$ cat config.mk
export PLATFORM = ihp-sg13g2
export DESIGN_NAME = lzc_driver
export DESIGN_NICKNAME = d
export VERILOG_FILES = /design/src/rtl/lzc_pkg.sv /design/src/rtl/lzc_driver.sv
export SDC_FILE = /design/constraint.sdc
export NUM_CORES = 1
export LEC_CHECK = 0
export BUFFER_PORTS_ARGS = -buffer_cell sg13g2_buf_2
export CAP_MARGIN = 40
export CORE_ASPECT_RATIO = 0.6
export CORE_MARGIN = 30
export CORE_UTILIZATION = 50
export CTS_CLUSTER_DIAMETER = 200
export DETAILED_ROUTE_END_ITERATION = 16
export GPL_TIMING_DRIVEN = 0
export PLACE_DENSITY = 0.84
export SKIP_LAST_GASP = 1
export SLEW_MARGIN = 20
export SYNTH_ARGS = -nofsm -noshare
export SYNTH_HDL_FRONTEND = slang
export SYNTH_SLANG_ARGS = --single-unit
$ cat constraint.sdc
create_clock -name CLK -period 1.4 [get_ports CLK]
set_clock_uncertainty 0.05 [all_clocks]
set_input_delay 0.07 -clock CLK [delete_from_list [all_inputs] [get_ports CLK]]
set_output_delay 0.07 -clock CLK [all_outputs]
set_load 0.05 [all_outputs]
$ cat src/rtl/lzc_pkg.sv
// Shared types and constants for the LZC operand driver.
package lzc_pkg;

    // Width of the LZC leading-zero count.
    localparam int ZW = 6;

    // Driver FSM states.
    typedef enum logic [1:0] {
        IDLE,
        SEND,
        WAIT,
        RESP
    } lzc_drv_state_t;

endpackage

$ cat src/rtl/lzc_driver.sv
// Operand-side driver for the LZC leading-zero counter: accepts a full operand,
// streams it MSB word first, then captures the count (or times out) and returns it.
module lzc_driver
    import lzc_pkg::*;
#(
    parameter int WIDTH   = 4,
    parameter int WORD    = 4,
    parameter int TIMEOUT = 16
) (
    input  logic                   CLK,
    input  logic                   RST,
    input  logic                   IN_VALID,
    output logic                   IN_READY,
    input  logic [WIDTH*WORD-1:0]  IN_OPERAND,
    output logic                   MODE,
    output logic                   IVALID,
    output logic [WIDTH-1:0]       DATA,
    input  logic                   OVALID,
    input  logic [ZW-1:0]          ZEROS,
    output logic                   RES_VALID,
    input  logic                   RES_READY,
    output logic [ZW-1:0]          RES_ZEROS,
    output logic                   RES_TIMEOUT
);

    localparam int OPW = WIDTH * WORD;
    localparam int WCW = (WORD > 1) ? $clog2(WORD) : 1;
    localparam int TCW = $clog2(TIMEOUT + 1);

    localparam logic [WCW-1:0] LAST_WORD = WCW'(WORD - 1);
    localparam logic [TCW-1:0] TMO_END   = TCW'(TIMEOUT);

    lzc_drv_state_t state;
    logic [OPW-1:0] shreg;
    logic [WCW-1:0] word_cnt;
    logic [TCW-1:0] tmo_cnt;
    logic           got;
    logic [ZW-1:0]  cap_zeros;

    logic [TCW-1:0]   tmo_next;
    logic [WIDTH-1:0] next_word;

    // Timeout counter increment and the next word waiting in the shift register.
    always_comb begin
        tmo_next  = tmo_cnt + 1'b1;
        next_word = shreg[OPW-1 -: WIDTH];
    end

    // Driver FSM with registered outputs; reset abandons any operand in flight.
    always_ff @(posedge CLK or posedge RST) begin
        if (RST) begin
            state       <= IDLE;
            shreg       <= '0;
            word_cnt    <= '0;
            tmo_cnt     <= '0;
            got         <= 1'b0;
            cap_zeros   <= '0;
            IN_READY    <= 1'b0;
            MODE        <= 1'b0;
            IVALID      <= 1'b0;
            DATA        <= '0;
            RES_VALID   <= 1'b0;
            RES_ZEROS   <= '0;
            RES_TIMEOUT <= 1'b0;
        end else begin
            case (state)
                IDLE: begin
                    IN_READY <= 1'b1;
                    MODE     <= 1'b0;
                    IVALID   <= 1'b0;
                    DATA     <= '0;
                    if (IN_VALID && IN_READY) begin
                        // Word 0 goes out straight from the operand so it appears
                        // in the cycle right after acceptance.
                        IN_READY <= 1'b0;
                        MODE     <= 1'b1;
                        IVALID   <= 1'b1;
                        DATA     <= IN_OPERAND[OPW-1 -: WIDTH];
                        shreg    <= IN_OPERAND << WIDTH;
                        word_cnt <= '0;
                        tmo_cnt  <= '0;
                        got      <= 1'b0;
                        state    <= SEND;
                    end
                end

                SEND: begin
                    // Only the first result for this operand is kept.
                    if (OVALID && !got) begin
                        got       <= 1'b1;
                        cap_zeros <= ZEROS;
                    end
                    MODE <= 1'b0;
                    if (word_cnt == LAST_WORD) begin
                        IVALID <= 1'b0;
                        DATA   <= '0;
                        if (got || OVALID) begin
                            RES_VALID   <= 1'b1;
                            RES_TIMEOUT <= 1'b0;
                            RES_ZEROS   <= got ? cap_zeros : ZEROS;
                            state       <= RESP;
                        end else begin
                            tmo_cnt <= '0;
                            state   <= WAIT;
                        end
                    end else begin
                        DATA     <= next_word;
                        shreg    <= shreg << WIDTH;
                        word_cnt <= word_cnt + 1'b1;
                    end
                end

                WAIT: begin
                    MODE   <= 1'b0;
                    IVALID <= 1'b0;
                    DATA   <= '0;
                    // A result arriving on the expiry cycle still counts as an answer.
                    if (OVALID) begin
                        RES_VALID   <= 1'b1;
                        RES_TIMEOUT <= 1'b0;
                        RES_ZEROS   <= ZEROS;
                        state       <= RESP;
                    end else if (tmo_next == TMO_END) begin
                        tmo_cnt     <= tmo_next;
                        RES_VALID   <= 1'b1;
                        RES_TIMEOUT <= 1'b1;
                        RES_ZEROS   <= '0;
                        state       <= RESP;
                    end else begin
                        tmo_cnt <= tmo_next;
                    end
                end

                RESP: begin
                    if (RES_READY) begin
                        RES_VALID <= 1'b0;
                        IN_READY  <= 1'b1;
                        state     <= IDLE;
                    end
                end

                default: begin
                    state <= IDLE;
                end
            endcase
        end
    end

endmodule

==> results of run 1 <==
-- flip-flops by register name, summed over array words and instances, names as in the netlist --
name         flops
DATA             4
IN_READY         1
IVALID           1
MODE             1
RES_TIMEOUT      1
RES_VALID        1
RES_ZEROS        6
cap_zeros        6
got              1
shreg           12
state            2
tmo_cnt          5
word_cnt         2
-- layout by cell type, fill, tap and decap left out --
cell           instances
nor2b_1                2
and2_1                 9
nand3_1               10
buf_16                 1
buf_4                 11
nand2b_2               2
a21oi_1               17
nor2_1                14
nor4_1                 2
nor3_2                 2
and4_1                 1
nor3_1                 4
dlygate4sd3_1         12
buf_1                 21
inv_1                 20
nand2_2                1
o21ai_1               28
or2_1                  1
buf_8                  3
a21o_1                 3
mux2_1                24
or3_1                  2
buf_2                 47
a22oi_1                9
nand2_1               15
nor2b_2                1
dfrbpq_1              43
-- worst register-to-register path: stages, from the launching register on --
cell and delay (ns):
dfrbpq_1 0.20, buf_8 0.08, buf_2 0.12, nor2b_1 0.08, buf_2 0.10, buf_2 0.14, buf_1 0.14, buf_4 0.14
o21ai_1 0.09, mux2_1 0.12
-- repair_timing --
action,4_1_cts,5_1_grt
setup endpoints to repair,19,12
pin swaps,0,1
hold buffers,12,0
gates cloned,0,0
endpoints found under the hold margin,12,0
setup buffers,0,3
resized for setup,6,3
-- stage by stage --
step,utilization (%),cells,power (mW),area (um2),TNS (ns)
after floorplan,-,218,4.08,3930,0
after global placement,55.3,258,4.48,4300,-0.458
after detailed placement,57.0,276,4.60,4430,-1.74
after CTS,61.7,302,5.17,4800,0
after global routing,62.3,305,5.44,4840,0
final,62.3,305,5.19,4840,0
-- kinds of logic after synthesis --
family | Yosys count
muxes | 24
buffers and inverters | 28
DFF | 43
AOI/OAI and AO/OA | 57
and+or+nand+nor | 66
-- metal layers --
metal   global-route usage, %  part of all wire [%]  wire length, um  vias up
Metal3                   8.33                    44             3710       49
Metal2                   13.1                    52             4360      845
Metal5                      0                  0.36               30        -
Metal1                      -                     -                -      964
Metal4                      0                   3.4              282        6
-- worst paths after layout --
kind / startpoint / end / slack [ns] / cells after the start
max: state[0] / RES_ZEROS[5] / 0.04 / 9
min in group asynchronous: RST / tmo_cnt[2] / 0.22 / 3
min: IN_OPERAND[13] / DATA[1] / 0.01 / 3
min reg2reg: IVALID / IVALID / 0.25 / 2
max reg2reg: state[0] / RES_ZEROS[5] / 0.04 / 9
max in group asynchronous: RST / MODE / 0.80 / 4
-- area by class of cell --
cell class / instances / area (um2) / share of cell area (%)
timing repair buffer: 73 / 740 / 15.3
clock buffer: 9 / 131 / 2.70
buffer: 13 / 180 / 3.71
inverter: 15 / 81.6 / 1.69
sequential: 43 / 2110 / 43.5
multi-input combinational: 147 / 1570 / 32.5
clock inverter: 5 / 27.2 / 0.562
-- power by group through the flow --
stage	Clock [mW]	Combinational [mW]	Sequential, mW
floorplan	0	1.22	2.86
global placement	0	1.87	2.61
detailed placement	0	1.98	2.63
CTS	0.535	2.03	2.61
global route	0.583	2.21	2.65
finish	0.527	2.06	2.61
==> results.py, run 1 <==
metrics = {
    "final_layout": {
        "fin_nets": 329,
        "diodes": 0,
        "syn_to_final_growth_pct": 23.0,
        "drive_gt1_share_pct": 22.3,
        "fill_cells": 381,
    },
    "cts": {
        "clkLatencyLatePin_ns": 0.23,
        "clock_path_buffers": 2,
        "cts_buffers": 9,
        "cts_root_buffer": "buf_4",
        "cts.sinks": 43,
        "path_clk_slew_ns": 0.04,
        "htreeDepth": 3,
        "tritoncts": "done",
    },
    "power_and_ir_drop": {
        "clkPwrFrac_pct": 10.1,
        "p_switching_mw": 1.58,
        "combinationalPowerShare_pct": 39.6,
        "swShare_pct": 30.5,
        "leakagePower_nw": 219,
        "power_frac_seq_pct": 50.2,
        "ir_worst_vdd_mv": 16.6,
        "p_int_mw": 3.61,
        "powerDensity_nw_per_um2": 1070,
    },
    "critical_path": {
        "critPathSlowestCell": "dfrbpq_1",
        "worst-path-buf-inv": 6,
        "path_cells": "buf_8 -> buf_2 -> nor2b_1 -> buf_2 -> buf_2 -> buf_1 -> buf_4 -> o21ai_1 -> mux2_1",
        "crit_path_max_fanout": 8,
        "crit_path_end_kind": "register",
        "cpMostUsedCell": "buf_2",
        "cpLargestDelayFamily": "buffers and inverters",
        "cp.arrival_ns": 1.43,
        "cp.required_ns": 1.47,
        "worstSetupPathType": "register to register",
        "crit_path_start_kind": "register",
        "cpPeakStageDelay_ns": 0.20,
    },
    "timing": {
        "final-setup-viol-count": 0,
        "drv_slew": 0,
        "hold_viol": 0,
        "fin_crit_sh_pct": 97.2,
        "hold_slack_ns": 0.0127,
        "setup_slack_ns": 0.0395,
        "drv_fanout": 0,
        "timing.fmax_mhz": 735,
        "tightest_slew_ns": 0.243,
        "rsz0062_at_grt": "no",
        "period_needed_ns": 1.36,
        "slew_headroom_pct": 90.3,
    },
    "yosys": {
        "synth-compound-area-share_pct": 13.8,
        "yosysMostFrequentCell": "dfrbpq_1",
        "netlist_area_um2": 3930,
        "yosys_warnings": 1,
        "synth-simple-area-share_pct": 14.9,
        "muxShareOfSynthArea_pct": 11.1,
        "synth_area_leaders": "dfrbpq_1 54%, mux2_1 11%, o21ai_1 6.5%, a21oi_1 3.9%, nand2_1 2.8%",
        "ys_types": 26,
        "yosysTopAreaCell": "dfrbpq_1",
        "yosysTopAreaCellShare_pct": 53.6,
        "synthTopCellsByCount": "43 x dfrbpq_1, 28 x o21ai_1, 24 x mux2_1",
        "ys_seq_elements": 43,
        "syn_nets": 245,
        "synth_top_flop_cell": "dfrbpq_1",
        "seq_area_frac_synth_pct": 53.6,
        "synth.avg_cell_area_um2": 18.0,
        "synth_xor_area_share_pct": 0,
        "syn_inst": 218,
        "synth_comb_area_leader": "simple AND/OR/NAND/NOR gates",
    },
    "flow_run": {
        "cap_violations": 0,
    },
    "placed_design": {
        "gp_congestion": 0.505,
        "pre_cts_ws_ns": -0.189,
        "dp_hpwl_mm": 6.46,
        "io_buffers": 40,
    },
    "floorplanning": {
        "coreArea_um2": 7770,
        "die_w_um": 175,
        "die-area_um2": 22500,
        "rows": 18,
        "start_util_pct": 50.6,
        "pin_count": 42,
        "fp.dieH_um": 129,
        "nWellTaps": 0,
    },
    "drt": {
        "wl_per_cell_um": 27.5,
        "drcViolationCount": 0,
        "vias": 1864,
        "antenna_left": 0,
        "drt-initial-drc-count": 104,
        "wirelength_mm": 8.37,
        "routed_via_density": 6.11,
        "firstDrtPassIters": 4,
    },
    "hold_path": {
        "hold_path_class": "primary input to register",
    },
    "global_routing": {
        "first_global_vias": 1889,
        "grt_max_degree": 9,
        "gr-total-overflow": 0,
        "gr-usage-all-layers_pct": 5.19,
        "antenna_found_initial": 0,
        "grt_pass1_wl_mm": 12.8,
    },
    "outcome": {
        "outcome": "complete, no violations",
    },
}
(Power assumes the default switching activity.)
==> run 2: changes to the inputs <==
--- a/config.mk
+++ b/config.mk
@@ -14,8 +14,9 @@
 export DETAILED_ROUTE_END_ITERATION = 16
 export GPL_TIMING_DRIVEN = 0
 export PLACE_DENSITY = 0.84
+export SETUP_SLACK_MARGIN = 0.1
 export SKIP_LAST_GASP = 1
-export SLEW_MARGIN = 20
+export SLEW_MARGIN = 10
 export SYNTH_ARGS = -nofsm -noshare
 export SYNTH_HDL_FRONTEND = slang
 export SYNTH_SLANG_ARGS = --single-unit
==> run 2 against run 1 <==
  * Worst hold slack better by 0.00056 ns
  * First-iteration DRC count up 11%
  * Clock power down 0.8%
  * Fmax up 4.3%
  * Global-route usage up 0.13 points
  * Largest cell class unchanged
  * Largest power group unchanged
==> results.py, run 2 (same netlist as run 1, synthesis figures left out) <==
metrics = {
    "outcome": {
        "outcome": "complete, no violations",
    },
    "drt": {
        "routed_via_density": 6.13,
        "wirelength_mm": 8.73,
        "vias": 1943,
        "wl_per_cell_um": 27.5,
        "drt-initial-drc-count": 115,
        "drcViolationCount": 0,
        "firstDrtPassIters": 4,
        "antenna_left": 0,
    },
    "critical_path": {
        "crit_path_start_kind": "register",
        "cp.arrival_ns": 1.37,
        "crit_path_max_fanout": 8,
        "cpPeakStageDelay_ns": 0.20,
        "setup.worst_path.start": "state[0]",
        "rr_worst_depth": 13,
        "cp.required_ns": 1.46,
        "reg2reg_setup_slack_ns": 0.1,
        "r2r_start": "state[0]",
        "worstSetupPathType": "register to register",
        "critPathSlowestCell": "dfrbpq_2",
        "endpoint": "MODE",
        "crit_path_end_kind": "register",
        "cpMostUsedCell": "buf_1",
        "r2r_end": "MODE",
        "path_cells": "buf_8 -> buf_4 -> nor3_2 -> buf_1 -> buf_1 -> buf_1 -> buf_1 -> buf_1 -> buf_1 -> buf_1 -> buf_1 -> buf_1 -> a21o_1",
    },
    "timing": {
        "fin_crit_sh_pct": 93.2,
        "slew_headroom_pct": 90.6,
        "period_needed_ns": 1.30,
        "rsz0062_at_grt": "yes",
        "tightest_slew_ns": 0.235,
        "hold_viol": 0,
        "drv_fanout": 0,
        "timing.fmax_mhz": 767,
        "hold_slack_ns": 0.0132,
        "drv_slew": 0,
        "final-setup-viol-count": 0,
    },
    "cts": {
        "htreeDepth": 3,
        "clkLatencyLatePin_ns": 0.23,
        "cts.sinks": 43,
        "tritoncts": "done",
        "clock_path_buffers": 2,
        "cts_root_buffer": "buf_4",
        "cts_buffers": 9,
        "path_clk_slew_ns": 0.04,
    },
    "hold_path": {
        "min_from": "IN_OPERAND[13]",
        "hold_path_class": "primary input to register",
    },
    "final_layout": {
        "syn_to_final_growth_pct": 26.2,
        "final_common_cell": "buf_2",
        "diodes": 0,
        "layout_common_cells": "47 x buf_2, 42 x dfrbpq_1, 30 x buf_1",
        "max_flop_register": "shreg",
        "largestRegisters": "shreg: 12 flops, RES_ZEROS: 6 flops, cap_zeros: 6 flops",
        "drive_gt1_share_pct": 23.3,
        "largest_reg_flops": 12,
        "fin_nets": 341,
        "fin_util_pct": 63.9,
    },
    "flow_run": {
        "cap_violations": 0,
    },
    "placed_design": {
        "io_buffers": 40,
        "dp_hpwl_mm": 6.46,
        "gp_congestion": 0.505,
    },
    "global_routing": {
        "gr-total-overflow": 0,
        "gr-usage-all-layers_pct": 5.32,
        "grt_pass1_wl_mm": 13.2,
        "first_global_vias": 1925,
        "antenna_found_initial": 0,
        "grt_max_degree": 9,
    },
    "floorplanning": {
        "nWellTaps": 0,
        "coreArea_um2": 7770,
        "pin_count": 42,
        "rows": 18,
        "die_w_um": 175,
        "fp.dieH_um": 129,
        "die-area_um2": 22500,
        "start_util_pct": 50.6,
    },
    "power_and_ir_drop": {
        "leakagePower_nw": 214,
        "powerDensity_nw_per_um2": 1060,
        "ir_worst_vdd_mv": 16.9,
    },
}
## run 2: changes by cell type in the layout (fill, tap and decap cells not counted), sizes merged
cell  delta
buf     +12
## run 2: per-stage QoR
step / power [mW] / worst slack [ns] / cells / setup TNS, ns / cell area [um2]
finish: 5.28 / 0.0954 / 317 / 0 / 4960
global placement: 4.48 / -0.0205 / 258 / -0.458 / 4300
CTS: 5.23 / 0.105 / 313 / 0 / 4910
floorplan: 4.08 / 0.175 / 218 / 0 / 3930
global route: 5.54 / 0.0482 / 317 / 0 / 4960
detailed placement: 4.60 / -0.189 / 276 / -1.74 / 4430
## run 2: power by group
part	switching, mW	internal [mW]	total, mW
clock	0.276	0.247	0.523
combinational	1.13	1.02	2.15
sequential	0.201	2.41	2.61
total	1.61	3.68	5.28
## run 2: area by class of cell
class	count	area (um2)
Multi-Input combinational cell	147	1580
Inverter	15	83.5
Timing Repair Buffer	85	856
Clock buffer	9	131
Fill cell	372	2810
Sequential cell	43	2110
Buffer	13	181
Clock inverter	5	27.2
## run 2: worst min-delay path by stage
stage / endpoint / slack (ns) / depth (start not counted)
6_report: DATA[1] / 0.01 / 3
4_1_cts: DATA[1] / 0.003 / 3
5_1_grt: IVALID / 0.009 / 3
3_5_place_dp: shreg[7] / 0.18 / 3
2_1_floorplan: shreg[4] / 0.12 / 2
3_3_place_gp: shreg[4] / 0.19 / 3
## run 2: routing by layer
metal | wire length (um) | track usage [%] | vias to the layer above
Metal1 | - | - | 985
Metal2 | 4630 | 13.6 | 877
Metal3 | 3800 | 8.40 | 77
Metal4 | 292 | 0 | 4
Metal5 | 8 | 0 | -
## run 2: what timing repair did
action | 4_1_cts | 5_1_grt
hold buffers | 12 | 0
endpoints found under the hold margin | 12 | 0
pin swaps | 1 | 3
setup endpoints to repair | 25 | 27
setup buffers | 11 | 4
resized for setup | 12 | 6
## run 2: worst max-delay path, delay by kind of cell (launching register included)
kind | cells | cell delay, ns
flops | 1 | 0.20
compound gates | 1 | 0.07
buf+inv | 11 | 0.77
simple gates | 1 | 0.10
==> run 3: changes to the inputs <==
--- a/config.mk
+++ b/config.mk
@@ -7,11 +7,12 @@
 export LEC_CHECK = 0
 export BUFFER_PORTS_ARGS = -buffer_cell sg13g2_buf_2
 export CAP_MARGIN = 40
-export CORE_ASPECT_RATIO = 0.6
+export CORE_ASPECT_RATIO = 0.5
 export CORE_MARGIN = 30
 export CORE_UTILIZATION = 50
 export CTS_CLUSTER_DIAMETER = 200
 export DETAILED_ROUTE_END_ITERATION = 16
+export GPL_ROUTABILITY_DRIVEN = 0
 export GPL_TIMING_DRIVEN = 0
 export PLACE_DENSITY = 0.84
 export SETUP_SLACK_MARGIN = 0.1
==> run 3 against run 2 <==
  * Worst hold slack gained 0.021 ns
  * Sequential share of layout area shrank 0.35 points
  * Non-clock buffer count is the same
  * Via count grew 4.2%
  * Global-route usage shrank 0.15 points
  * Fmax shrank 4.5%
  * Core utilization grew 2.5 points
  * Clock power grew 1%
  * Flip-flop and latch count is the same
  * Combinational power grew 4%
  * Register-to-register slack lost 0.06 ns
  * Wire length grew 3.1%
  * Highest routed layer is now Metal4
==> results.py, run 3 (same netlist as run 1, synthesis figures left out) <==
metrics = {
    "critical_path": {
        "cp.arrival_ns": 1.43,
        "cp.required_ns": 1.46,
        "crit_path_end_kind": "register",
        "crit_path_start_kind": "register",
        "worstSetupPathType": "register to register",
        "crit_path_max_fanout": 8,
    },
    "power_and_ir_drop": {
        "p_total_mw": 5.39,
        "power_frac_seq_pct": 48.6,
        "leakagePower_nw": 205,
        "clkPwrFrac_pct": 9.8,
        "powerDensity_nw_per_um2": 1080,
        "combinationalPowerShare_pct": 41.6,
        "ir_worst_vdd_mv": 9.63,
        "swShare_pct": 31.0,
        "p_switching_mw": 1.67,
        "p_int_mw": 3.72,
    },
    "timing": {
        "drv_fanout": 0,
        "setup_tns_ns": 0,
        "tightest_slew_ns": 0.260,
        "timing.fmax_mhz": 732,
        "period_needed_ns": 1.37,
        "slew_headroom_pct": 89.6,
        "drv_slew": 0,
        "fin_crit_sh_pct": 97.6,
        "setup_slack_ns": 0.0335,
        "hold_slack_ns": 0.0341,
        "final-setup-viol-count": 0,
        "rsz0062_at_grt": "yes",
        "hold_viol": 0,
    },
    "floorplanning": {
        "rows": 16,
        "pin_count": 42,
        "die_w_um": 185,
        "coreArea_um2": 7550,
        "die-area_um2": 22800,
        "fp.dieH_um": 123,
        "start_util_pct": 52.1,
        "nWellTaps": 0,
    },
    "final_layout": {
        "syn_to_final_growth_pct": 27.3,
        "final_area_um2": 5010,
        "drive_gt1_share_pct": 23.7,
        "fin_nets": 341,
        "largest_reg_flops": 12,
        "final_cells": 317,
        "layout_common_cells": "48 x buf_2, 42 x dfrbpq_1, 28 x buf_1, 28 x o21ai_1, 24 x mux2_1",
        "fin_util_pct": 66.3,
        "fill_cells": 319,
        "largestRegisters": "shreg: 12 flops, RES_ZEROS: 6 flops, cap_zeros: 6 flops",
        "max_flop_register": "shreg",
        "final_common_cell": "buf_2",
        "diodes": 0,
    },
    "cts": {
        "cts_root_buffer": "buf_4",
        "path_clk_slew_ns": 0.05,
        "clock_path_buffers": 2,
        "htreeDepth": 3,
        "cts.sinks": 43,
        "cts_buffers": 9,
        "clkLatencyLatePin_ns": 0.23,
        "tritoncts": "done",
    },
    "global_routing": {
        "grt_pass1_wl_mm": 13.5,
        "grt_max_degree": 9,
        "gr-usage-all-layers_pct": 5.17,
        "antenna_found_initial": 0,
        "gr-total-overflow": 0,
        "first_global_vias": 2031,
    },
    "drt": {
        "drcViolationCount": 0,
        "routed_via_density": 6.38,
        "wl_per_cell_um": 28.4,
        "firstDrtPassIters": 4,
        "wirelength_mm": 9.01,
        "antenna_left": 0,
        "drt-initial-drc-count": 155,
        "vias": 2024,
    },
    "placed_design": {
        "dpl-instance-area_um2": 4420,
        "dp_hpwl_mm": 6.27,
        "dp_cells": 275,
        "pre_cts_ws_ns": -0.230,
        "io_buffers": 40,
    },
    "outcome": {
        "outcome": "complete, no violations",
    },
    "flow_run": {
        "cap_violations": 0,
    },
    "hold_path": {
        "hold_path_class": "primary input to register",
    },
}
[run 3: cell count changes in the layout (fill, tap and decap cells not counted)]
| cell | change |
|---|---|
| buf_4 | -1 |
| dlygate4sd3_1 | +1 |
| buf_2 | +1 |
| buf_1 | -2 |
| buf_16 | +1 |
[run 3: worst paths after layout]
path | start | cells after the start | slack, ns | end
setup / recovery | state[0] | 10 | 0.03 | RES_ZEROS[5]
hold / removal | IN_OPERAND[14] | 3 | 0.03 | DATA[2]
setup reg to reg | state[0] | 10 | 0.03 | RES_ZEROS[5]
hold reg to reg | shreg[7] | 2 | 0.26 | shreg[7]
max in group asynchronous | RST | 5 | 0.47 | RES_ZEROS[5]
min in group asynchronous | RST | 2 | 0.06 | tmo_cnt[4]
[run 3: area by class of cell]
type                       count  area [um2]  area share, %
sequential                    43        2110           42.1
multi-input combinational    147        1580           31.5
timing repair buffer          85         898           17.9
buffer                        13         181           3.62
clock buffer                   9         131           2.61
inverter                      15        83.5           1.67
clock inverter                 5        27.2          0.544
[run 3: worst max-delay path, stage by stage (launching register included)]
cell and delay [ns]:
dfrbpq_2 0.20, buf_8 0.08, buf_16 0.07, buf_1 0.10, nor2b_1 0.09, buf_2 0.11
buf_4 0.12, buf_2 0.10, buf_4 0.12, o21ai_1 0.09, mux2_1 0.12
[run 3: timing repair]
action,4_1_cts,5_1_grt
endpoints found under the setup margin,24,19
hold buffers,12,1
endpoints found under the hold margin,12,1
gates resized for setup,11,11
pin swaps,1,2
setup buffers,11,4
[run 3: layer usage]
metal,global-route usage [%],vias up,wire [um]
Metal1,-,980,-
Metal2,13.7,937,4720
Metal3,7.26,107,3500
Metal4,0.359,0,779
Metal5,0,-,0
[run 3: power by group through the flow]
| stage | combinational (mW) | sequential (mW) | clock [mW] |
|---|---|---|---|
| after floorplan | 1.22 | 2.86 | 0 |
| after global placement | 1.86 | 2.61 | 0 |
| after detailed placement | 1.97 | 2.63 | 0 |
| after CTS | 2.08 | 2.61 | 0.536 |
| after global routing | 2.40 | 2.66 | 0.578 |
| final | 2.24 | 2.62 | 0.529 |
